This run uses the ASAP7 PDK with modified .lib files. The gates' delay, capacitance and power values were changed, so the results differ from those of the original ASAP7. The other PDK files (.lef, .gds, wire RC) are unchanged.

**config.mk**
```make
export PLATFORM = asap7
export DESIGN_NAME = mult_share_sched
export DESIGN_NICKNAME = d
export VERILOG_FILES = /design/src/rtl/mult_share_sched.sv
export SDC_FILE = /design/constraint.sdc
export NUM_CORES = 1
export LEC_CHECK = 0
export BC_NLDM_LIB_FILES = /design/modified/asap7sc7p5t_AO_RVT_FF_nldm_211120.lib /design/modified/asap7sc7p5t_INVBUF_RVT_FF_nldm_220122.lib /design/modified/asap7sc7p5t_OA_RVT_FF_nldm_211120.lib /design/modified/asap7sc7p5t_SIMPLE_RVT_FF_nldm_211120.lib /design/modified/asap7sc7p5t_SEQ_RVT_FF_nldm_220123.lib
export BUFFER_PORTS_ARGS = -buffer_cell BUFx4_ASAP7_75t_R
export CAP_MARGIN = 20
export CORE_MARGIN = 1.5
export CORE_UTILIZATION = 61
export CORNER = BC
export CTS_CLUSTER_DIAMETER = 25
export DETAILED_ROUTE_END_ITERATION = 6
export PLACE_DENSITY = 0.82
export SYNTH_ARGS = -nofsm -noshare
export SYNTH_HDL_FRONTEND = slang
export SYNTH_HIERARCHICAL = 1
export SYNTH_MINIMUM_KEEP_SIZE = 0
export SYNTH_SLANG_ARGS = --single-unit
```
**constraint.sdc**
```tcl
# times in ps, capacitances in fF
create_clock -name sys_clk -period 1490 [get_ports sys_clk]
set_input_delay 0 -clock sys_clk [delete_from_list [all_inputs] [get_ports sys_clk]]
set_output_delay 0 -clock sys_clk [all_outputs]
set_load 1 [all_outputs]
```
**src/rtl/mult_share_sched.sv**
```systemverilog
// Round-robin scheduler sharing one combinational 16x16 signed multiplier among N_REQ requesters.
// Two registered stages: operand register feeding the multiplier, and a backpressured result slot.

module mult_16_16_top (
  input  logic [15:0] a,
  input  logic [15:0] b,
  output logic [31:0] p
);

  logic [31:0] pp [9];
  logic [31:0] a_ext;
  logic [16:0] b_ext;

  logic [31:0] s0, c0, s1, c1, s2, c2;
  logic [31:0] t0, d0, t1, d1;
  logic [31:0] u0, e0;
  logic [31:0] v0, f0;

  function automatic logic [31:0] csa_sum(input logic [31:0] x, input logic [31:0] y,
                                          input logic [31:0] z);
    return x ^ y ^ z;
  endfunction

  function automatic logic [31:0] csa_carry(input logic [31:0] x, input logic [31:0] y,
                                            input logic [31:0] z);
    return ((x & y) | (x & z) | (y & z)) << 1;
  endfunction

  // Radix-4 Booth rows use one's complement for negative digits; row 8 collects the +1 corrections.
  always_comb begin
    logic [2:0]  trip;
    logic        one, two, neg;
    logic [31:0] mag;
    a_ext = {{16{a[15]}}, a};
    b_ext = {b, 1'b0};
    pp[8] = '0;
    for (int i = 0; i < 8; i++) begin
      trip = b_ext[2*i+2 -: 3];
      one  = trip[1] ^ trip[0];
      two  = (trip[2] & ~trip[1] & ~trip[0]) | (~trip[2] & trip[1] & trip[0]);
      neg  = trip[2];
      if (one) begin
        mag = a_ext;
      end else if (two) begin
        mag = a_ext << 1;
      end else begin
        mag = '0;
      end
      pp[i] = (neg ? ~mag : mag) << (2 * i);
      pp[8][2*i] = neg;
    end
  end

  // Wallace reduction 9 -> 6 -> 4 -> 3 -> 2 rows, then one carry-propagate add.
  always_comb begin
    s0 = csa_sum(pp[0], pp[1], pp[2]);
    c0 = csa_carry(pp[0], pp[1], pp[2]);
    s1 = csa_sum(pp[3], pp[4], pp[5]);
    c1 = csa_carry(pp[3], pp[4], pp[5]);
    s2 = csa_sum(pp[6], pp[7], pp[8]);
    c2 = csa_carry(pp[6], pp[7], pp[8]);
    t0 = csa_sum(s0, c0, s1);
    d0 = csa_carry(s0, c0, s1);
    t1 = csa_sum(c1, s2, c2);
    d1 = csa_carry(c1, s2, c2);
    u0 = csa_sum(t0, d0, t1);
    e0 = csa_carry(t0, d0, t1);
    v0 = csa_sum(u0, e0, d1);
    f0 = csa_carry(u0, e0, d1);
    p  = v0 + f0;
  end

endmodule

module mult_share_sched #(
  parameter int unsigned N_REQ = 4,
  parameter int unsigned ID_W  = 2
) (
  input  logic                  sys_clk,
  input  logic                  sys_rst,
  input  logic [N_REQ-1:0]      req_valid,
  output logic [N_REQ-1:0]      req_ready,
  input  logic [16*N_REQ-1:0]   req_a,
  input  logic [16*N_REQ-1:0]   req_b,
  output logic                  rsp_valid,
  input  logic                  rsp_ready,
  output logic [ID_W-1:0]       rsp_id,
  output logic [31:0]           rsp_prod,
  output logic [15:0]           op_cnt
);

  logic [15:0]     op_a, op_b;
  logic [ID_W-1:0] op_id;
  logic            op_vld;
  logic [ID_W-1:0] rr_ptr;

  logic [ID_W-1:0] winner;
  logic            found;
  logic            s0_free, s1_free;
  logic            accept, s0_move;
  logic [15:0]     sel_a, sel_b;
  logic [31:0]     mult_p;

  assign s1_free = !rsp_valid || rsp_ready;
  assign s0_free = !op_vld || s1_free;
  assign s0_move = op_vld && s1_free;

  // Circular search for the first valid request at or after rr_ptr.
  always_comb begin
    logic [ID_W:0] sum;
    found  = 1'b0;
    winner = '0;
    for (int k = 0; k < int'(N_REQ); k++) begin
      sum = {1'b0, rr_ptr} + (ID_W+1)'(k);
      if (sum >= (ID_W+1)'(N_REQ)) begin
        sum = sum - (ID_W+1)'(N_REQ);
      end
      if (!found && req_valid[sum[ID_W-1:0]]) begin
        found  = 1'b1;
        winner = sum[ID_W-1:0];
      end
    end
  end

  assign accept = found && s0_free && !sys_rst;

  always_comb begin
    req_ready = '0;
    if (accept) begin
      req_ready[winner] = 1'b1;
    end
  end

  always_comb begin
    sel_a = req_a[16*winner +: 16];
    sel_b = req_b[16*winner +: 16];
  end

  always_ff @(posedge sys_clk) begin
    if (sys_rst) begin
      op_vld <= 1'b0;
      op_a   <= '0;
      op_b   <= '0;
      op_id  <= '0;
      rr_ptr <= '0;
      op_cnt <= '0;
    end else if (accept) begin
      op_vld <= 1'b1;
      op_a   <= sel_a;
      op_b   <= sel_b;
      op_id  <= winner;
      rr_ptr <= (winner == ID_W'(N_REQ - 1)) ? '0 : winner + 1'b1;
      op_cnt <= op_cnt + 16'd1;
    end else if (s0_move) begin
      op_vld <= 1'b0;
    end
  end

  mult_16_16_top u_mult (
    .a (op_a),
    .b (op_b),
    .p (mult_p)
  );

  always_ff @(posedge sys_clk) begin
    if (sys_rst) begin
      rsp_valid <= 1'b0;
      rsp_prod  <= '0;
      rsp_id    <= '0;
    end else if (s0_move) begin
      rsp_valid <= 1'b1;
      rsp_prod  <= mult_p;
      rsp_id    <= op_id;
    end else if (rsp_ready) begin
      rsp_valid <= 1'b0;
    end
  end

endmodule

```
**asap7_excerpts/config.mk**
```make
# Excerpt of asap7/config.mk
# The design's config.mk overrides what is set with ?=.
export DONT_USE_CELLS          = *x1p*_ASAP7* *xp*_ASAP7*
export DONT_USE_CELLS          += SDF* ICG*
export PLACE_DENSITY ?= 0.60
export MIN_ROUTING_LAYER       ?= M2
export MIN_CLK_ROUTING_LAYER   ?= M4
export MAX_ROUTING_LAYER       ?= M7
```
**asap7_excerpts/tech.lef**
```lef
# Excerpt of asap7/lef/asap7_tech_1x_201209.lef
LAYER M1
  TYPE ROUTING ;
  DIRECTION VERTICAL ;
  PITCH 0.036 ;
  WIDTH 0.018 ;
END M1
LAYER M2
  TYPE ROUTING ;
  DIRECTION HORIZONTAL ;
  WIDTH 0.018 ;
  PITCH 0.045 0.036 ;
END M2
LAYER M3
  TYPE ROUTING ;
  DIRECTION VERTICAL ;
  PITCH 0.036 ;
  WIDTH 0.018 ;
END M3
LAYER M4
  TYPE ROUTING ;
  DIRECTION HORIZONTAL ;
  PITCH 0.048 ;
  WIDTH 0.024 ;
END M4
LAYER M5
  TYPE ROUTING ;
  DIRECTION VERTICAL ;
  PITCH 0.048 ;
  WIDTH 0.024 ;
END M5
LAYER M6
  TYPE ROUTING ;
  DIRECTION HORIZONTAL ;
  PITCH 0.064 ;
  WIDTH 0.032 ;
END M6
LAYER M7
  TYPE ROUTING ;
  DIRECTION VERTICAL ;
  PITCH 0.064 ;
  WIDTH 0.032 ;
  TYPE ROUTING ;
  DIRECTION VERTICAL ;
END M7
# Excerpt of asap7/lef/asap7sc7p5t_28_R_1x_220121a.lef
SITE asap7sc7p5t
  CLASS CORE ;
  SIZE 0.054 BY 0.270 ;
END asap7sc7p5t
```
**asap7_excerpts/setRC.tcl**
```tcl
# Excerpt of asap7/setRC.tcl
# kohm/um and fF/um, for estimates until the routed wires are extracted.
set_layer_rc -layer M2 -resistance 4.62311E-02 -capacitance 1.84542E-01
set_layer_rc -layer M3 -resistance 3.63251E-02 -capacitance 1.53955E-01
set_layer_rc -layer M4 -resistance 2.03083E-02 -capacitance 1.89434E-01
set_layer_rc -layer M5 -resistance 1.93005E-02 -capacitance 1.71593E-01
set_layer_rc -layer M6 -resistance 1.18619E-02 -capacitance 1.76146E-01
set_layer_rc -layer M7 -resistance 1.25311E-02 -capacitance 1.47030E-01
set_wire_rc -signal -resistance 3.23151E-02 -capacitance 1.73323E-01
set_wire_rc -clock -resistance 5.13971E-02 -capacitance 1.44549E-01
```
**asap7_excerpts/modified/cells.lib**
```liberty
/* modified .lib (not the original values) */
/* An excerpt, not the whole library; the values are the modified ones that the flow read. Cells:
   for some kinds of gate, the type with the most instances after synthesis (run 1). Some cells of
   the worst setup path after synthesis (run 1) are included. Some of that path's arcs have their
   delay table, with only the index points near the path's slews and loads. Of an arc's conditions,
   only those that set its delay on the path are kept. Further tables are examples, with their first
   few index points only. All files have the units and conditions of the first. Everything else is
   left out. */
/* /design/modified/asap7sc7p5t_AO_RVT_FF_nldm_211120.lib (modified) */
library (asap7sc7p5t_AO_RVT_FF_nldm_211120) {
  delay_model : table_lookup;
  capacitive_load_unit (1,ff);
  leakage_power_unit : "1pW";
  time_unit : "1ps";
  voltage_unit : "1V";
  input_threshold_pct_fall : 50;
  input_threshold_pct_rise : 50;
  nom_voltage : 0.77;
  output_threshold_pct_fall : 50;
  output_threshold_pct_rise : 50;
  slew_lower_threshold_pct_fall : 10;
  slew_lower_threshold_pct_rise : 10;
  slew_upper_threshold_pct_fall : 90;
  slew_upper_threshold_pct_rise : 90;
  lu_table_template (delay_template_7x7_x1) {
    variable_1 : input_net_transition;
    variable_2 : total_output_net_capacitance;
  }
  cell (AO21x1_ASAP7_75t_R) {
    area : 0.08748;
    leakage_power () {
      value : 67.2524;
    }
    pin (Y) {
      direction : output;
      function : "(A1 * A2) + (B)";
      max_capacitance : 46.08;
    }
    pin (A1) {
      direction : input;
      capacitance : 0.545607;
    }
    pin (A2) {
      direction : input;
      capacitance : 0.558072;
    }
    pin (B) {
      direction : input;
      capacitance : 0.558327;
    }
  }
  cell (AO32x1_ASAP7_75t_R) {
    area : 0.11664;
    pin (Y) {
      direction : output;
      function : "(A1 * A2 * A3) + (B1 * B2)";
      max_capacitance : 46.08;
      timing () {
        related_pin : "A1";
        timing_sense : positive_unate;
        timing_type : combinational;
        when : "(A2 * A3 * B1 * !B2)";
        cell_fall (delay_template_7x7_x1) {
          index_1 ("5, 10");
          index_2 ("0.72, 1.44");
          values ( \
            "34.6881, 39.0849", \
            "36.6206, 40.9868" \
          );
        }
      }
    }
    pin (A1) {
      direction : input;
      capacitance : 0.489221;
    }
    pin (A2) {
      direction : input;
      capacitance : 0.413369;
    }
    pin (A3) {
      direction : input;
      capacitance : 0.455354;
    }
    pin (B1) {
      direction : input;
      capacitance : 0.4276;
    }
    pin (B2) {
      direction : input;
      capacitance : 0.389918;
    }
  }
}
/* /design/modified/asap7sc7p5t_INVBUF_RVT_FF_nldm_220122.lib (modified) */
library (asap7sc7p5t_INVBUF_RVT_FF_nldm_211120) {
  lu_table_template (delay_template_7x7_x1) {
    variable_1 : input_net_transition;
    variable_2 : total_output_net_capacitance;
  }
  cell (BUFx2_ASAP7_75t_R) {
    area : 0.0729;
    leakage_power () {
      value : 60.0152;
    }
    pin (Y) {
      direction : output;
      function : "A";
      max_capacitance : 92.16;
      timing () {
        related_pin : "A";
        timing_sense : positive_unate;
        timing_type : combinational;
        cell_rise (delay_template_7x7_x1) {
          index_1 ("10, 20, 40");
          index_2 ("5.76, 11.52, 23.04");
          values ( \
            "25.1505, 34.5384, 52.9917", \
            "28.427, 37.8136, 56.28", \
            "33.0217, 42.4979, 60.9724" \
          );
        }
      }
    }
    pin (A) {
      direction : input;
      capacitance : 0.773236;
    }
  }
  cell (INVx1_ASAP7_75t_R) {
    area : 0.04374;
    leakage_power () {
      value : 30.0069;
    }
    pin (Y) {
      direction : output;
      function : "!A";
      max_capacitance : 46.08;
      timing () {
        related_pin : "A";
        timing_sense : negative_unate;
        timing_type : combinational;
        cell_rise (delay_template_7x7_x1) {
          index_1 ("10, 20, 40, 80");
          index_2 ("1.44, 2.88");
          values ( \
            "11.755, 16.8682", \
            "15.4832, 21.5396", \
            "20.6175, 28.7305", \
            "27.8589, 38.6737" \
          );
        }
      }
    }
    pin (A) {
      direction : input;
      capacitance : 0.676879;
    }
  }
}
/* /design/modified/asap7sc7p5t_OA_RVT_FF_nldm_211120.lib (modified) */
library (asap7sc7p5t_OA_RVT_FF_nldm_211120) {
  lu_table_template (delay_template_7x7_x1) {
    variable_1 : input_net_transition;
    variable_2 : total_output_net_capacitance;
  }
  power_lut_template (power_template_7x7_x1) {
    variable_1 : input_transition_time;
    variable_2 : total_output_net_capacitance;
  }
  cell (OA211x2_ASAP7_75t_R) {
    area : 0.11664;
    leakage_power () {
      value : 108.771;
    }
    pin (Y) {
      direction : output;
      function : "(A1 * B * C) + (A2 * B * C)";
      max_capacitance : 92.16;
      internal_power () {
        related_pin : "C";
        when : "(!A1 * A2 * B)";
        rise_power (power_template_7x7_x1) {
          index_1 ("5, 10");
          index_2 ("1.44, 2.88, 5.76");
          values ( \
            "0.249127, 0.25564, 0.265664", \
            "0.246817, 0.253109, 0.26322" \
          );
        }
      }
    }
    pin (A1) {
      direction : input;
      capacitance : 0.497873;
    }
    pin (A2) {
      direction : input;
      capacitance : 0.524785;
    }
    pin (B) {
      direction : input;
      capacitance : 0.402056;
    }
    pin (C) {
      direction : input;
      capacitance : 0.41148;
    }
  }
  cell (OA31x2_ASAP7_75t_R) {
    area : 0.2187;
    pin (Y) {
      direction : output;
      function : "(A1 * B1) + (A2 * B1) + (A3 * B1)";
      max_capacitance : 92.16;
      timing () {
        related_pin : "A1";
        timing_sense : positive_unate;
        timing_type : combinational;
        cell_rise (delay_template_7x7_x1) {
          index_1 ("20, 40");
          index_2 ("1.44, 2.88");
          values ( \
            "25.5881, 28.4032", \
            "31.1678, 33.9162" \
          );
        }
      }
    }
    pin (A1) {
      direction : input;
      capacitance : 0.89871;
    }
    pin (A2) {
      direction : input;
      capacitance : 0.902673;
    }
    pin (A3) {
      direction : input;
      capacitance : 1.06599;
    }
    pin (B1) {
      direction : input;
      capacitance : 0.511671;
    }
  }
}
/* /design/modified/asap7sc7p5t_SIMPLE_RVT_FF_nldm_211120.lib (modified) */
library (asap7sc7p5t_SIMPLE_RVT_FF_nldm_250407) {
  lu_table_template (delay_template_7x7) {
    variable_1 : input_net_transition;
    variable_2 : total_output_net_capacitance;
  }
  power_lut_template (power_template_7x7) {
    variable_1 : input_transition_time;
    variable_2 : total_output_net_capacitance;
  }
  cell (AND3x1_ASAP7_75t_R) {
    area : 0.08748;
    cell_leakage_power : 67.0616;
    leakage_power () {
      value : 67.0616;
    }
    pin (Y) {
      direction : output;
      function : "(A * B * C)";
      max_capacitance : 46.08;
      timing () {
        related_pin : "A";
        timing_sense : positive_unate;
        timing_type : combinational;
        cell_fall (delay_template_7x7) {
          index_1 ("10, 20, 40");
          index_2 ("0.72, 1.44");
          values ( \
            "11.6303, 13.508", \
            "13.9912, 15.9372", \
            "17.187, 19.21" \
          );
        }
      }
    }
    pin (A) {
      direction : input;
      capacitance : 0.875451;
    }
    pin (B) {
      direction : input;
      capacitance : 0.820679;
    }
    pin (C) {
      direction : input;
      capacitance : 0.864859;
    }
  }
  cell (FAx1_ASAP7_75t_R) {
    area : 0.20412;
    cell_leakage_power : 130.887;
    leakage_power () {
      value : 130.887;
    }
    pin (CON) {
      direction : output;
      function : "(!A * !B) + (!A * !CI) + (!B * !CI)";
      max_capacitance : 46.08;
      timing () {
        related_pin : "CI";
        timing_sense : negative_unate;
        timing_type : combinational;
        when : "(!A * B)";
        cell_rise (delay_template_7x7) {
          index_1 ("10, 20, 40, 80");
          index_2 ("1.44, 2.88");
          values ( \
            "25.5782, 35.949", \
            "29.7455, 40.1271", \
            "37.7639, 48.7629", \
            "49.0311, 63.2668" \
          );
        }
      }
      internal_power () {
        related_pin : "CI";
        rise_power (power_template_7x7) {
          index_1 ("5, 10");
          index_2 ("0.72, 1.44");
          values ( \
            "0.659641, 0.664184", \
            "0.649934, 0.657058" \
          );
        }
      }
    }
    pin (SN) {
      direction : output;
      function : "(A * B * !CI) + (A * !B * CI) + (!A * B * CI) + (!A * !B * !CI)";
      max_capacitance : 46.08;
    }
    pin (A) {
      direction : input;
      capacitance : 2.26804;
    }
    pin (B) {
      direction : input;
      capacitance : 2.4886;
    }
    pin (CI) {
      direction : input;
      capacitance : 1.83293;
    }
  }
  cell (NAND2x1_ASAP7_75t_R) {
    area : 0.08748;
    cell_leakage_power : 49.6555;
    leakage_power () {
      value : 49.6555;
    }
    pin (Y) {
      direction : output;
      function : "(!A) + (!B)";
      max_capacitance : 46.08;
      timing () {
        related_pin : "A";
        timing_sense : negative_unate;
        timing_type : combinational;
        cell_rise (delay_template_7x7) {
          index_1 ("5, 10, 20");
          index_2 ("0.72, 1.44, 2.88");
          values ( \
            "9.30593, 11.7086, 16.3792", \
            "11.2728, 13.6898, 18.3922", \
            "14.7532, 17.6291, 22.5168" \
          );
        }
      }
    }
    pin (A) {
      direction : input;
      capacitance : 0.981872;
    }
    pin (B) {
      direction : input;
      capacitance : 0.9833;
    }
  }
  cell (NOR2x1_ASAP7_75t_R) {
    area : 0.08748;
    cell_leakage_power : 45.8729;
    leakage_power () {
      value : 45.8729;
    }
    pin (Y) {
      direction : output;
      function : "(!A * !B)";
      max_capacitance : 46.08;
      timing () {
        related_pin : "A";
        timing_sense : negative_unate;
        timing_type : combinational;
        cell_rise (delay_template_7x7) {
          index_1 ("5, 10, 20");
          index_2 ("0.72, 1.44");
          values ( \
            "6.86443, 8.7756", \
            "8.09743, 10.0696", \
            "9.68593, 12.0373" \
          );
        }
      }
    }
    pin (A) {
      direction : input;
      capacitance : 1.03497;
    }
    pin (B) {
      direction : input;
      capacitance : 1.04898;
    }
  }
  cell (OR3x1_ASAP7_75t_R) {
    area : 0.08748;
    cell_leakage_power : 77.9032;
    leakage_power () {
      value : 77.9032;
    }
    pin (Y) {
      direction : output;
      function : "(A) + (B) + (C)";
      max_capacitance : 46.08;
      timing () {
        related_pin : "C";
        timing_sense : positive_unate;
        timing_type : combinational;
        cell_fall (delay_template_7x7) {
          index_1 ("5, 10, 20");
          index_2 ("0.72, 1.44, 2.88");
          values ( \
            "24.0927, 27.2245, 32.4209", \
            "25.1716, 28.3023, 33.4973", \
            "27.2489, 30.3652, 35.5626" \
          );
        }
      }
    }
    pin (A) {
      direction : input;
      capacitance : 0.614473;
    }
    pin (B) {
      direction : input;
      capacitance : 0.576396;
    }
    pin (C) {
      direction : input;
      capacitance : 0.607492;
    }
  }
  cell (XNOR2x2_ASAP7_75t_R) {
    area : 0.16038;
    cell_leakage_power : 91.0754;
    leakage_power () {
      value : 91.0754;
    }
    pin (Y) {
      direction : output;
      function : "(A * B) + (!A * !B)";
      max_capacitance : 92.16;
    }
    pin (A) {
      direction : input;
      capacitance : 1.26622;
    }
    pin (B) {
      direction : input;
      capacitance : 1.18678;
    }
  }
  cell (XOR2x2_ASAP7_75t_R) {
    area : 0.16038;
    pin (Y) {
      direction : output;
      function : "(A * !B) + (!A * B)";
      max_capacitance : 92.16;
      timing () {
        related_pin : "B";
        timing_sense : non_unate;
        timing_type : combinational;
        cell_rise (delay_template_7x7) {
          index_1 ("5, 10, 20");
          index_2 ("1.44, 2.88, 5.76");
          values ( \
            "35.1593, 39.0343, 45.6653", \
            "37.5803, 41.4663, 48.0806", \
            "41.9614, 45.844, 52.4617" \
          );
        }
      }
    }
    pin (A) {
      direction : input;
      capacitance : 1.16512;
    }
    pin (B) {
      direction : input;
      capacitance : 1.26564;
    }
  }
}
/* /design/modified/asap7sc7p5t_SEQ_RVT_FF_nldm_220123.lib (modified) */
library (asap7sc7p5t_SEQ_RVT_FF_nldm_220123) {
  lu_table_template (delay_template_7x7) {
    variable_1 : input_net_transition;
    variable_2 : total_output_net_capacitance;
  }
  power_lut_template (passive_power_template_7x1) {
    variable_1 : input_transition_time;
  }
  cell (DFFHQNx1_ASAP7_75t_R) {
    area : 0.2916;
    leakage_power () {
      value : 149.191;
    }
    pin (QN) {
      direction : output;
      function : "IQN";
      max_capacitance : 46.08;
      timing () {
        related_pin : "CLK";
        timing_sense : non_unate;
        timing_type : rising_edge;
        cell_fall (delay_template_7x7) {
          index_1 ("5, 10");
          index_2 ("0.72, 1.44, 2.88");
          values ( \
            "43.1761, 47.9573, 55.6978", \
            "45.2196, 50.0049, 57.7473" \
          );
        }
      }
    }
    pin (CLK) {
      direction : input;
      capacitance : 0.704713;
      internal_power () {
        when : "(!D * !QN)";
        fall_power (passive_power_template_7x1) {
          index_1 ("5, 10, 20");
          values ( \
            "0.664244, 0.658882, 0.65411" \
          );
        }
      }
    }
    pin (D) {
      direction : input;
      capacitance : 0.838823;
    }
    ff (IQN,IQNN) {
      clocked_on : "CLK";
      next_state : "!D";
    }
  }
}
```
(results with the modified .lib)
The excerpt's cells in the synthesized netlist (run 1)
{"lib_cell": "INVx1", "n": 251, "area_um2": 10.979}
{"lib_cell": "BUFx2", "n": 180, "area_um2": 13.122}
{"lib_cell": "OA211x2", "n": 179, "area_um2": 20.879}
{"lib_cell": "AO21x1", "n": 156, "area_um2": 13.647}
{"lib_cell": "FAx1", "n": 106, "area_um2": 21.637}
{"lib_cell": "NAND2x1", "n": 99, "area_um2": 8.661}
{"lib_cell": "DFFHQNx1", "n": 88, "area_um2": 25.661}
{"lib_cell": "AND3x1", "n": 78, "area_um2": 6.823}
{"lib_cell": "XNOR2x2", "n": 69, "area_um2": 11.066}
{"lib_cell": "NOR2x1", "n": 56, "area_um2": 4.899}
{"lib_cell": "XOR2x2", "n": 50, "area_um2": 8.019}
{"lib_cell": "OR3x1", "n": 48, "area_um2": 4.199}
{"lib_cell": "AO32x1", "n": 47, "area_um2": 5.482}
{"lib_cell": "OA31x2", "n": 2, "area_um2": 0.437}
{"lib_cell": "other types (26)", "n": 511, "area_um2": 61.688}
{"lib_cell": "all cells", "n": 1920, "area_um2": 217.198}

Cell delays on the worst setup path before layout (run 1)
Ideal clock, no wire load.
{"block": "synth_launch", "path_type": "reg-to-reg", "launch_clk_at_ps": 0.0}
{"lib_cell": "DFFHQNx1", "arc": "CLK -> QN", "edge_in_out": "rise -> fall", "input_transition_ps": 0.0, "load_fF": 0.68, "cell_delay_ps": 40.8, "out_arrival_ps": 40.8}
{"lib_cell": "INVx1", "arc": "A -> Y", "edge_in_out": "fall -> rise", "input_transition_ps": 16.9, "load_fF": 1.72, "cell_delay_ps": 15.5, "out_arrival_ps": 56.3}
{"lib_cell": "BUFx2", "arc": "A -> Y", "edge_in_out": "rise -> rise", "input_transition_ps": 19.6, "load_fF": 6.24, "cell_delay_ps": 29.1, "out_arrival_ps": 85.4}
{"lib_cell": "INVx1", "arc": "A -> Y", "edge_in_out": "rise -> fall", "input_transition_ps": 26.1, "load_fF": 4.99, "cell_delay_ps": 28.3, "out_arrival_ps": 113.7}
{"lib_cell": "BUFx2", "arc": "A -> Y", "edge_in_out": "fall -> fall", "input_transition_ps": 38.8, "load_fF": 7.25, "cell_delay_ps": 37.1, "out_arrival_ps": 150.8}
{"lib_cell": "BUFx2", "arc": "A -> Y", "edge_in_out": "fall -> fall", "input_transition_ps": 26.2, "load_fF": 7.13, "cell_delay_ps": 33.1, "out_arrival_ps": 183.9}
{"lib_cell": "AND3x1", "arc": "A -> Y", "edge_in_out": "fall -> fall", "input_transition_ps": 25.3, "load_fF": 0.61, "cell_delay_ps": 14.5, "out_arrival_ps": 198.4}
{"lib_cell": "OR3x1", "arc": "C -> Y", "edge_in_out": "fall -> fall", "input_transition_ps": 6.4, "load_fF": 0.38, "cell_delay_ps": 22.9, "out_arrival_ps": 221.4}
{"lib_cell": "AO22x1", "arc": "B1 -> Y", "edge_in_out": "fall -> fall", "input_transition_ps": 8.7, "load_fF": 1.83, "cell_delay_ps": 40.8, "out_arrival_ps": 262.1}
{"lib_cell": "FAx1", "arc": "CI -> CON", "edge_in_out": "fall -> rise", "input_transition_ps": 24.7, "load_fF": 2.24, "cell_delay_ps": 37.5, "out_arrival_ps": 299.6}
{"lib_cell": "FAx1", "arc": "CON -> SN", "edge_in_out": "rise -> fall", "input_transition_ps": 60.3, "load_fF": 0.68, "cell_delay_ps": 20.8, "out_arrival_ps": 320.4}
{"lib_cell": "INVx1", "arc": "A -> Y", "edge_in_out": "fall -> rise", "input_transition_ps": 31.6, "load_fF": 2.27, "cell_delay_ps": 22.6, "out_arrival_ps": 343.0}
{"lib_cell": "[7 not listed]"}
{"lib_cell": "FAx1", "arc": "CON -> SN", "edge_in_out": "fall -> rise", "input_transition_ps": 55.4, "load_fF": 3.11, "cell_delay_ps": 44.5, "out_arrival_ps": 584.7}
{"lib_cell": "XNOR2x2", "arc": "A -> Y", "edge_in_out": "rise -> fall", "input_transition_ps": 88.8, "load_fF": 2.86, "cell_delay_ps": 57.9, "out_arrival_ps": 642.5}
{"lib_cell": "AND2x2", "arc": "A -> Y", "edge_in_out": "fall -> fall", "input_transition_ps": 20.3, "load_fF": 1.28, "cell_delay_ps": 19.3, "out_arrival_ps": 661.8}
{"lib_cell": "AND2x2", "arc": "A -> Y", "edge_in_out": "fall -> fall", "input_transition_ps": 7.0, "load_fF": 2.12, "cell_delay_ps": 16.2, "out_arrival_ps": 678.0}
{"lib_cell": "AO32x1", "arc": "A1 -> Y", "edge_in_out": "fall -> fall", "input_transition_ps": 8.7, "load_fF": 1.14, "cell_delay_ps": 38.7, "out_arrival_ps": 716.7}
{"lib_cell": "OR3x1", "arc": "C -> Y", "edge_in_out": "fall -> fall", "input_transition_ps": 19.6, "load_fF": 1.09, "cell_delay_ps": 28.8, "out_arrival_ps": 745.4}
{"lib_cell": "AOI21x1", "arc": "B -> Y", "edge_in_out": "fall -> rise", "input_transition_ps": 12.7, "load_fF": 1.88, "cell_delay_ps": 23.5, "out_arrival_ps": 769.0}
{"lib_cell": "OA31x2", "arc": "A1 -> Y", "edge_in_out": "rise -> rise", "input_transition_ps": 31.7, "load_fF": 1.97, "cell_delay_ps": 29.9, "out_arrival_ps": 798.9}
{"lib_cell": "OA21x2", "arc": "A2 -> Y", "edge_in_out": "rise -> rise", "input_transition_ps": 11.7, "load_fF": 3.64, "cell_delay_ps": 21.0, "out_arrival_ps": 819.8}
{"lib_cell": "OA21x2", "arc": "A1 -> Y", "edge_in_out": "rise -> rise", "input_transition_ps": 15.3, "load_fF": 1.27, "cell_delay_ps": 18.6, "out_arrival_ps": 838.4}
{"lib_cell": "XOR2x2", "arc": "B -> Y", "edge_in_out": "rise -> rise", "input_transition_ps": 8.4, "load_fF": 0.49, "cell_delay_ps": 34.3, "out_arrival_ps": 872.7}
{"lib_cell": "OA211x2", "arc": "A1 -> Y", "edge_in_out": "rise -> rise", "input_transition_ps": 9.3, "load_fF": 0.84, "cell_delay_ps": 19.6, "out_arrival_ps": 892.3}
{"block": "synth_capture", "t_arrival_ps": 892.3, "t_required_ps": 1469.5, "setup_slack_ps": 577.2}

(results with the modified .lib)
==> impl_metrics.csv, run 1 <==
group,metric,value,unit
run_status,status,"finished, final reports clean",
min_path,worst_hold_path_type,"primary input to flip-flop",
setup_path,crit_path_start_kind,"flip-flop",
route,wl_m2,1620,um
grt,grt_pass1_wl,8490,um
place,dp_hpwl,4110,um
grt,grt_max_degree,69,
route,viasPerCell,8.65,
synth,synth_top_area_cell,"DFFHQNx1",
route,dr_wl_m3,2760,um
setup_path,required,1548,ps
synth,synth_fp_nets,2161,
setup_path,cp_max_fo,30,
floorplan,initial_core_util,61.9,%
timing,max_slew.worst_pin.slew,245,ps
synth,synth_area,217,sq um
clock_tree,cts_root_buf,"BUFx4",
grt,grt_pass1_vias,16500,
timing,hold_viol_final,0,
route,firstDrtPassIters,6,
setup_path,critical_path_class,"flip-flop to flip-flop",
finish,diodes,0,
route,dr_wl_m4,934,um
floorplan,dieArea,478,sq um
grt,grt.overflow.total,0,
finish,area_growth_syn_to_layout,9.25,%
clock_tree,clock_sinks,88,
synth,synth_commonest_cells,"INVx1, BUFx2, OA211x2, AO21x1, FAx1",
grt,grt_usage,13.3,%
floorplan,row_count,69,
synth,syn-instance-count,1920,
clock_tree,insertion_delay,72,ps
timing,setup-tns-final,0,ps
route,drcViolationCount,0,
route,via_count,18800,
run,cap_viol_max_count,0,
synth,synth.area.top_cells,"DFFHQNx1, FAx1, OA211x2, AO21x1, BUFx2",
place,io_buffers,189,
timing,slew_headroom,23.4,%
timing,min_period,1076,ps
synth,async_reset_ff_share,0,%
finish,final_nets,2273,
place,gp_congestion,0.638,
route,wire_per_inst,2.51,um
timing,finalSetupViolations,0,
route,drt-initial-drc-count,856,
synth,yosysTopAreaCellShare,11.8,%
timing,maxSlewViolCount,0,
synth,yosysMostFrequentCell,"INVx1",
clock_tree,cts_buffer_depth,2,
timing,period_share,72.2,%
timing,rsz0062_at_grt,"no",
finish,drive_above_1_share,43.8,%
clock_tree,cts_tree,"built",
floorplan,coreArea,351,sq um
route,ant_nets,0,
synth,synth_area_per_cell,0.113,sq um
floorplan,die_height,21.9,um
floorplan,num_io_pins,190,
synth,yosysWarnings,33,
timing,fmax,0.930,GHz
timing,fin_skew,7.88,ps
synth,synth-seq-area-share,11.8,%
clock_tree,htreeDepth,3,
setup_path,critPathArrivalTime,1133,ps
clock_tree,cts_setup_buffers,0,
floorplan,die_w,21.9,um
clock_tree,clkTransAtPathRegs,33,ps
setup_path,end_kind,"flip-flop",
clock_tree,cts_buffers,9,
finish,fillers,1840,
setup_path,r2r_slack,414,ps
synth,ys_ff_latch,88,
route,routed_wl,5460,um
synth,ys.flop_type,"DFFHQNx1",
synth,synth_cell_type_count,40,
## cell usage in the layout (no fill, tap or decap), types with 47 or more instances in the layout
| master | n |
|---|---|
| INVx1 | 250 |
| BUFx4 | 198 |
| OA211x2 | 179 |
| AO21x1 | 156 |
| FAx1 | 106 |
| OA21x2 | 102 |
| NAND2x1 | 99 |
| DFFHQNx1 | 88 |
| AO221x1 | 84 |
| AND3x1 | 78 |
| BUFx2 | 72 |
| XNOR2x2 | 69 |
| AND2x2 | 64 |
| MAJx2 | 59 |
| NOR2x1 | 56 |
| XOR2x2 | 50 |
| OR3x1 | 48 |
| AO32x1 | 47 |
## layout make-up
cell class	count	area, sq um	area share (%)
multi-input cells	1394	167	70.3
clock inverters	6	1.57	0.664
repair buffers	285	26.6	11.2
well taps	138	4.02	1.70
flip-flops and latches	88	25.7	10.8
clock buffers	10	1.36	0.571
inverters	254	11.2	4.71
## flip-flops by register name, summed over array words and instances (netlist names)
register   flops
rsp_valid      1
op_cnt        16
op_id          2
rr_ptr         2
op_vld         1
op_a          16
op_b          16
rsp_prod      32
rsp_id         2
## cell families after synthesis
group / share of synthesized area, %
buffers and inverters: 11.4
AND/OR/NAND/NOR: 16.1
adder cells (fa/ha/maj): 13.5
flip-flops: 11.8
XOR/XNOR: 9.19
AO/OA/AOI/OAI: 38.0
## per-layer routing
layer  part of all wire [%]  GRT usage [%]
M2                       30           28.8
M3                       51           27.6
M4                       17           5.70
M5                      2.5           2.47
M6                    0.037              0
M7                        0              0
## metrics by stage
stage / hold WS [ps] / worst slack, ps / instance area, sq um / cells / util [%]
after floorplan: -6.02 / 577 / 217 / 1920 / -
after global placement: 17.1 / 441 / 229 / 2087 / 65.3
after detailed placement: 17.6 / 428 / 229 / 2087 / 65.3
after CTS: 0.0162 / 422 / 237 / 2175 / 67.6
after global routing: 0.127 / 380 / 237 / 2175 / 67.6
final: 3.15 / 414 / 237 / 2175 / 67.6
## what timing repair did
item	4_1_cts	5_1_grt
hold buffers	72	0
hold endpoints to repair	36	0
resized for setup	0	0
## worst max-delay path: stages, from the launching register on
cell and delay, ps:
DFFHQNx1 52, INVx1 81, INVx1 87, BUFx3 66
AO221x1 57, AOI22x1 32, FAx1 110, FAx1 82
FAx1 87, FAx1 125, OA211x2 42, AO21x1 37
AO21x1 43, NAND2x1 17, OA21x2 17, OA31x2 20
OA211x2 22, OA21x2 18, XOR2x2 35, OA211x2 20
## worst paths after layout
| path | from | end | cells past startpoint |
|---|---|---|---|
| max reg2reg | op_b[8] | rsp_prod[30] | 19 |
| max | op_b[8] | rsp_prod[30] | 19 |
| min reg2reg | op_cnt[13] | op_cnt[13] | 2 |
| min | req_a[61] | op_a[13] | 4 |
Power of run 1 is left out: the tool's default activity adds up to more than one toggle a clock period on the data nets, which glitch-free logic cannot reach.
==> run 2, diff against run 1 <==
--- a/config.mk
+++ b/config.mk
@@ -5,15 +5,16 @@
 export SDC_FILE = /design/constraint.sdc
 export NUM_CORES = 1
 export LEC_CHECK = 0
+export ABC_AREA = 1
 export BC_NLDM_LIB_FILES = /design/modified/asap7sc7p5t_AO_RVT_FF_nldm_211120.lib /design/modified/asap7sc7p5t_INVBUF_RVT_FF_nldm_220122.lib /design/modified/asap7sc7p5t_OA_RVT_FF_nldm_211120.lib /design/modified/asap7sc7p5t_SIMPLE_RVT_FF_nldm_211120.lib /design/modified/asap7sc7p5t_SEQ_RVT_FF_nldm_220123.lib
 export BUFFER_PORTS_ARGS = -buffer_cell BUFx4_ASAP7_75t_R
 export CAP_MARGIN = 20
 export CORE_MARGIN = 1.5
-export CORE_UTILIZATION = 61
+export CORE_UTILIZATION = 55
 export CORNER = BC
 export CTS_CLUSTER_DIAMETER = 25
 export DETAILED_ROUTE_END_ITERATION = 6
-export PLACE_DENSITY = 0.82
+export PLACE_DENSITY = 0.78
 export SYNTH_ARGS = -nofsm -noshare
 export SYNTH_HDL_FRONTEND = slang
 export SYNTH_HIERARCHICAL = 1
==> constraint.sdc (replaced) <==
# times in ps, capacitances in fF
create_clock -name sys_clk -period 940 [get_ports sys_clk]
set_input_delay 0 -clock sys_clk [delete_from_list [all_inputs] [get_ports sys_clk]]
set_output_delay 0 -clock sys_clk [all_outputs]
set_load 1 [all_outputs]
(results with the modified .lib)
==> run 2 against run 1 <==
Against the previous run:
- first-iteration DRC count fell by 54%
- largest cell class unchanged
- via count shrank 14%
- global-route usage shrank 2.1 points
- critical path type unchanged
- register-to-register slack worse by 380 ps
==> impl_metrics.csv, run 2 <==
group,metric,value,unit
run_status,status,"finished, final reports clean",
timing,period_share,96.6,%
setup_path,critical_path_class,"flip-flop to flip-flop",
grt,grt_usage,11.2,%
timing,fin_ws,32.1,ps
synth,yosysMostFrequentCell,"INVx1",
clock_tree,clkTransAtPathRegs,33,ps
clock_tree,cts_root_buf,"BUFx4",
place,dp_hpwl,3560,um
timing,min_period,908,ps
route,dr_wl_m3,2310,um
place,post-place-ws,38.4,ps
finish,largest_reg_flops,32,
place,io_buffers,189,
timing,rsz0062_at_grt,"no",
finish,diodes,0,
finish,layout_commonest_cell,"INVx1",
route,drt-initial-drc-count,392,
timing,setup-tns-final,0,ps
route,routed_wl,4630,um
timing,maxSlewViolCount,0,
synth,synth_area,209,sq um
timing,fin_skew,6.49,ps
clock_tree,cts_resized,0,
setup_path,critPathArrivalTime,964,ps
synth,synth_fp_nets,2121,
synth,ys.flop_type,"DFFHQNx1",
finish,final_nets,2494,
min_path,min_path_cells,5,
route,ant_nets,0,
finish,area_growth_syn_to_layout,18.5,%
floorplan,num_io_pins,190,
place,gp_congestion,0.647,
run,cap_viol_max_count,0,
timing,max_slew.worst_pin.slew,249,ps
finish,final_util,66.4,%
synth,yosysWarnings,33,
synth,yosysTopAreaCellShare,13.9,%
clock_tree,cts_buffers,9,
floorplan,coreArea,374,sq um
synth,ys_ff_latch,88,
setup_path,end_kind,"flip-flop",
finish,fillers,1829,
floorplan,die_w,22.5,um
timing,fmax,1.10,GHz
synth,syn-instance-count,1880,
route,drcViolationCount,0,
floorplan,initial_core_util,56.0,%
synth,async_reset_ff_share,0,%
synth,synth_area_per_cell,0.111,sq um
clock_tree,cts_buffer_depth,2,
clock_tree,insertion_delay,71,ps
clock_tree,htreeDepth,3,
setup_path,critPathSlowestCell,"FAx1",
floorplan,dieArea,507,sq um
synth,synth_commonest_cells,"INVx1, OAI21x1, XOR2x2, NOR2x1, AND2x2",
grt,grt_pass1_vias,15600,
route,firstDrtPassIters,4,
setup_path,worstRegToRegCells,23,
floorplan,row_count,71,
setup_path,cp_top_family,"compound AO/OA/AOI/OAI gates",
grt,grt.overflow.total,0,
floorplan,die_height,22.5,um
route,dr_wl_m4,599,um
timing,finalSetupViolations,0,
route,wl_m2,1640,um
timing,hold_viol_final,0,
route,via_count,16200,
setup_path,crit_buf_inv,6,
setup_path,required,996,ps
clock_tree,clock_sinks,88,
setup_path,cp.depth,23,
setup_path,worst_path_largest_cell_delay,73,ps
setup_path,path_cells,"INVx1, INVx3, AO21x1, OAI21x1, INVx1, AO22x1, XOR2x2, FAx1, FAx1, INVx1, FAx1, INVx1, FAx1, XOR2x2, AO21x1, AO21x1, AO21x1, OAI21x1, NAND3x1, NAND2x1, INVx1, NAND2x1, OA211x2",
min_path,worst_hold_path_type,"primary input to flip-flop",
grt,grt_pass1_wl,7570,um
clock_tree,cts_tree,"built",
setup_path,crit_top_cell,"INVx1",
finish,drive_above_1_share,41.8,%
finish,layout_common_cells,"INVx1, BUFx2, OAI21x1, BUFx4, XOR2x2",
synth,synth_cell_type_count,39,
setup_path,cp_max_fo,15,
timing,slew_headroom,22.1,%
synth,synth_top_area_cell,"XOR2x2",
synth,synth-seq-area-share,12.3,%
synth,synth.area.top_cells,"XOR2x2, OAI21x1, DFFHQNx1, FAx1, INVx1",
route,viasPerCell,6.77,
setup_path,crit_path_start_kind,"flip-flop",
finish,top_register,"rsp_prod",
route,wire_per_inst,1.93,um
grt,grt_max_degree,78,
## run 2: changes by cell type after synthesis, moves of 82 or more
cell and delta:
OAI21x1 +185, INVx1 +114, AO21x1 -95, NOR2x1 +103
OA211x2 -141, AND2x2 +90, AO22x1 +89, BUFx2 -95
AO221x1 -82, XOR2x2 +131
## run 2: metal layers
metal	track usage [%]	part of all wire [%]
M2	24.7	35
M3	23.3	50
M4	4.59	13
M5	1.63	1.7
M6	0	0
M7	0	0
## run 2: through the flow
stage | cells | hold slack (ps) | area [sq um]
detailed placement | 2134 | 27.8 | 227
floorplan | 1880 | 12.2 | 209
global route | 2400 | 1.73 | 248
global placement | 2134 | 27.1 | 227
CTS | 2399 | 0.0274 | 248
finish | 2400 | 1.61 | 248
## run 2: path summary, 6_finish.rpt
path / from / to / slack [ps]
worst max register to register: op_b[3] / rsp_prod[28] / 32
worst min register to register: op_id[1] / op_id[1] / 60
worst max-delay path: op_b[3] / rsp_prod[28] / 32
worst min-delay path: sys_rst / op_cnt[10] / 2
## run 2: cell families after synthesis
kind of cell | after synthesis | synth area share [%]
buffers and inverters | 479 | 11.9
AO/OA/AOI/OAI | 488 | 27.1
flip-flops | 88 | 12.3
adder cells (fa/ha/maj) | 107 | 10.4
XOR/XNOR | 209 | 16.0
AND/OR/NAND/NOR | 509 | 22.3
## run 2: area by class of cell
type | instances | area [sq um] | area share, %
Multi-Input combinational cell | 1313 | 159 | 64.1
Timing Repair Buffer | 467 | 40.0 | 16.1
Sequential cell | 88 | 25.7 | 10.3
Inverter | 374 | 16.5 | 6.67
Tap cell | 142 | 4.14 | 1.67
Clock inverter | 6 | 1.47 | 0.593
Clock buffer | 10 | 1.36 | 0.546
## run 2: worst register-to-register path, stage by stage (launching register included)
cell      delay [ps]
DFFHQNx1          52
INVx1             20
INVx3             27
AO21x1            51
OAI21x1           10
INVx1             36
AO22x1            63
XOR2x2            45
FAx1              68
FAx1              73
INVx1             23
FAx1              48
INVx1             25
FAx1              72
XOR2x2            54
AO21x1            44
AO21x1            56
AO21x1            47
OAI21x1           14
NAND3x1           10
NAND2x1           12
INVx1             10
NAND2x1           11
OA211x2           24
## run 2: timing repair
item                                   CTS  global route
hold buffers                           249             0
setup buffers                            0             1
endpoints found under the hold margin   47             0
setup endpoints to repair                0             5
Power of run 2 is left out for the same reason.
==> run 3, diff against run 2 <==
--- a/config.mk
+++ b/config.mk
@@ -10,13 +10,12 @@
 export BUFFER_PORTS_ARGS = -buffer_cell BUFx4_ASAP7_75t_R
 export CAP_MARGIN = 20
 export CORE_MARGIN = 1.5
-export CORE_UTILIZATION = 55
+export CORE_UTILIZATION = 40
 export CORNER = BC
 export CTS_CLUSTER_DIAMETER = 25
 export DETAILED_ROUTE_END_ITERATION = 6
-export PLACE_DENSITY = 0.78
+export PLACE_DENSITY = 0.61
 export SYNTH_ARGS = -nofsm -noshare
 export SYNTH_HDL_FRONTEND = slang
-export SYNTH_HIERARCHICAL = 1
-export SYNTH_MINIMUM_KEEP_SIZE = 0
 export SYNTH_SLANG_ARGS = --single-unit
+export TNS_END_PERCENT = 20
(results with the modified .lib)
==> run 3 against run 2 <==
Against the previous run:
- flip-flop and latch count unchanged
- clock skew up 0.54 ps
- register-to-register slack better by 42 ps
- first-iteration DRC count down 34%
- synthesized cell count shrank 13%
- utilization fell by 18 points
- setup slack gained 42 ps
==> impl_metrics.csv, run 3 <==
group,metric,value,unit
run_status,status,"finished, final reports clean",
synth,synth_fp_nets,1875,
route,firstDrtPassIters,4,
synth,synth_area,188,sq um
setup_path,crit_path_start_kind,"flip-flop",
synth,async_reset_ff_share,0,%
floorplan,coreArea,462,sq um
timing,slew_headroom,19.7,%
grt,grt_pass1_wl,7090,um
timing,period_share,92.2,%
synth,syn-instance-count,1634,
clock_tree,cts_setup_buffers,0,
timing,max_slew.worst_pin.slew,257,ps
finish,final_nets,2181,
clock_tree,htreeDepth,3,
route,drt-initial-drc-count,260,
grt,grt_pass1_vias,13400,
timing,maxSlewViolCount,0,
timing,fin_skew,7.02,ps
timing,rsz0062_at_grt,"no",
floorplan,dieArea,610,sq um
route,viasPerCell,6.85,
route,routed_wl,4500,um
synth,synth_commonest_cells,"INVx1, OA21x2, XOR2x2, NOR2x1, FAx1",
grt,grt_max_degree,70,
timing,min_period,866,ps
setup_path,critical_path_class,"flip-flop to flip-flop",
clock_tree,clkTransAtPathRegs,20,ps
finish,largest_reg_flops,32,
setup_path,critPathArrivalTime,913,ps
timing,hold_viol_final,0,
setup_path,cp_max_fo,17,
clock_tree,insertion_delay,61,ps
finish,top_register,"rsp_prod",
route,ant_nets,0,
route,via_count,14400,
route,wire_per_inst,2.14,um
place,io_buffers,189,
synth,yosysWarnings,1,
clock_tree,cts_buffers,9,
min_path,worst_hold_path_type,"primary input to flip-flop",
timing,setup-tns-final,0,ps
clock_tree,cts_root_buf,"BUFx8",
synth,yosysMostFrequentCell,"INVx1",
synth,synth-seq-area-share,13.6,%
synth,synth.area.top_cells,"XOR2x2, DFFHQNx1, FAx1, OA21x2, NOR2x1",
synth,synth_top_area_cell,"XOR2x2",
floorplan,initial_core_util,40.8,%
timing,finalSetupViolations,0,
synth,yosysTopAreaCellShare,15.5,%
finish,layout_common_cells,"INVx1, OA21x2, BUFx4, XOR2x2, BUFx2",
timing,fmax,1.15,GHz
route,drcViolationCount,0,
synth,synth_cell_type_count,38,
grt,grt_usage,8.90,%
floorplan,row_count,79,
floorplan,die_w,24.7,um
floorplan,die_height,24.7,um
finish,drive_above_1_share,49.5,%
finish,diodes,0,
clock_tree,cts_buffer_depth,2,
clock_tree,cts_resized,0,
place,gp_congestion,0.610,
setup_path,end_kind,"flip-flop",
finish,area_growth_syn_to_layout,18.6,%
clock_tree,clock_sinks,88,
synth,ys_ff_latch,88,
grt,grt.overflow.total,0,
synth,synth_area_per_cell,0.115,sq um
setup_path,required,987,ps
run,cap_viol_max_count,0,
finish,layout_commonest_cell,"INVx1",
floorplan,num_io_pins,190,
clock_tree,cts_tree,"built",
place,dp_hpwl,3590,um
synth,ys.flop_type,"DFFHQNx1",
==> run 3: critical path, cell delays in order (launching register included) <==
cell	delay [ps]
DFFHQNx1	92
INVx8	31
NOR2x1	17
NOR2x1	16
INVx1	34
AO32x1	66
XOR2x2	43
FAx1	141
XOR2x2	76
FAx1	21
INVx1	25
OAI21x1	15
INVx1	24
NOR2x1	16
AND2x2	20
FAx1	31
OR2x2	30
NOR2x1	9
NOR2x1	13
OAI21x1	17
NAND2x2	18
NOR2x1	10
OAI21x1	17
NAND2x1	12
XOR2x2	37
OA21x2	17
==> run 3: cell families after synthesis <==
group	count (synthesis)	synth area share (%)
DFF	88	13.6
buffers and inverters	379	10.5
AOI/OAI and AO/OA	489	28.9
and+or+nand+nor	367	18.0
adders and majority gates	107	11.6
xor gates and xnor gates	204	17.4
==> run 3: final timing paths <==
check | start | to | slack, ps | depth (start not counted)
min | req_a[61] | op_a[13] | 5 | 6
min reg2reg | op_cnt[12] | op_cnt[12] | 56 | 2
max | op_b[1] | rsp_prod[19] | 74 | 25
max reg2reg | op_b[1] | rsp_prod[19] | 74 | 25
==> run 3: final cells by class <==
cell class,count,area [sq um]
Clock buffer,10,2.01
Clock inverter,6,1.34
Fill cell,2410,239
Inverter,288,12.9
Tap cell,158,4.61
Timing Repair Buffer,386,33.9
Multi-Input combinational cell,1167,143
Sequential cell,88,25.7
==> run 3: metal layers <==
metal  routed length, um  vias up  part of all wire [%]  track usage, %
M1                     -     5649                     -               -
M2                  1850     7904                    41            21.1
M3                  2050      787                    46            16.9
M4                   547       63                    12            4.44
M5                    46        0                   1.0            1.14
M6                     0        0                     0               0
M7                     0        -                     0               0
==> run 3: timing repair <==
item	CTS	global route
hold buffers	179	0
hold endpoints to repair	46	0
endpoints found under the setup margin	0	0
==> run 3: per-stage QoR <==
stage                     util (%)  cell area (sq um)  hold WS (ps)  instances  setup slack, ps
after floorplan                  -                188          12.2       1634              130
after global placement        44.8                207          35.1       1908             85.5
after detailed placement      44.8                207          34.6       1908             74.0
after CTS                     48.3                223         0.412       2103             75.8
after global routing          48.3                223          2.53       2103             38.3
final                         48.3                223          4.53       2103             73.8
Power of run 3 is left out for the same reason.
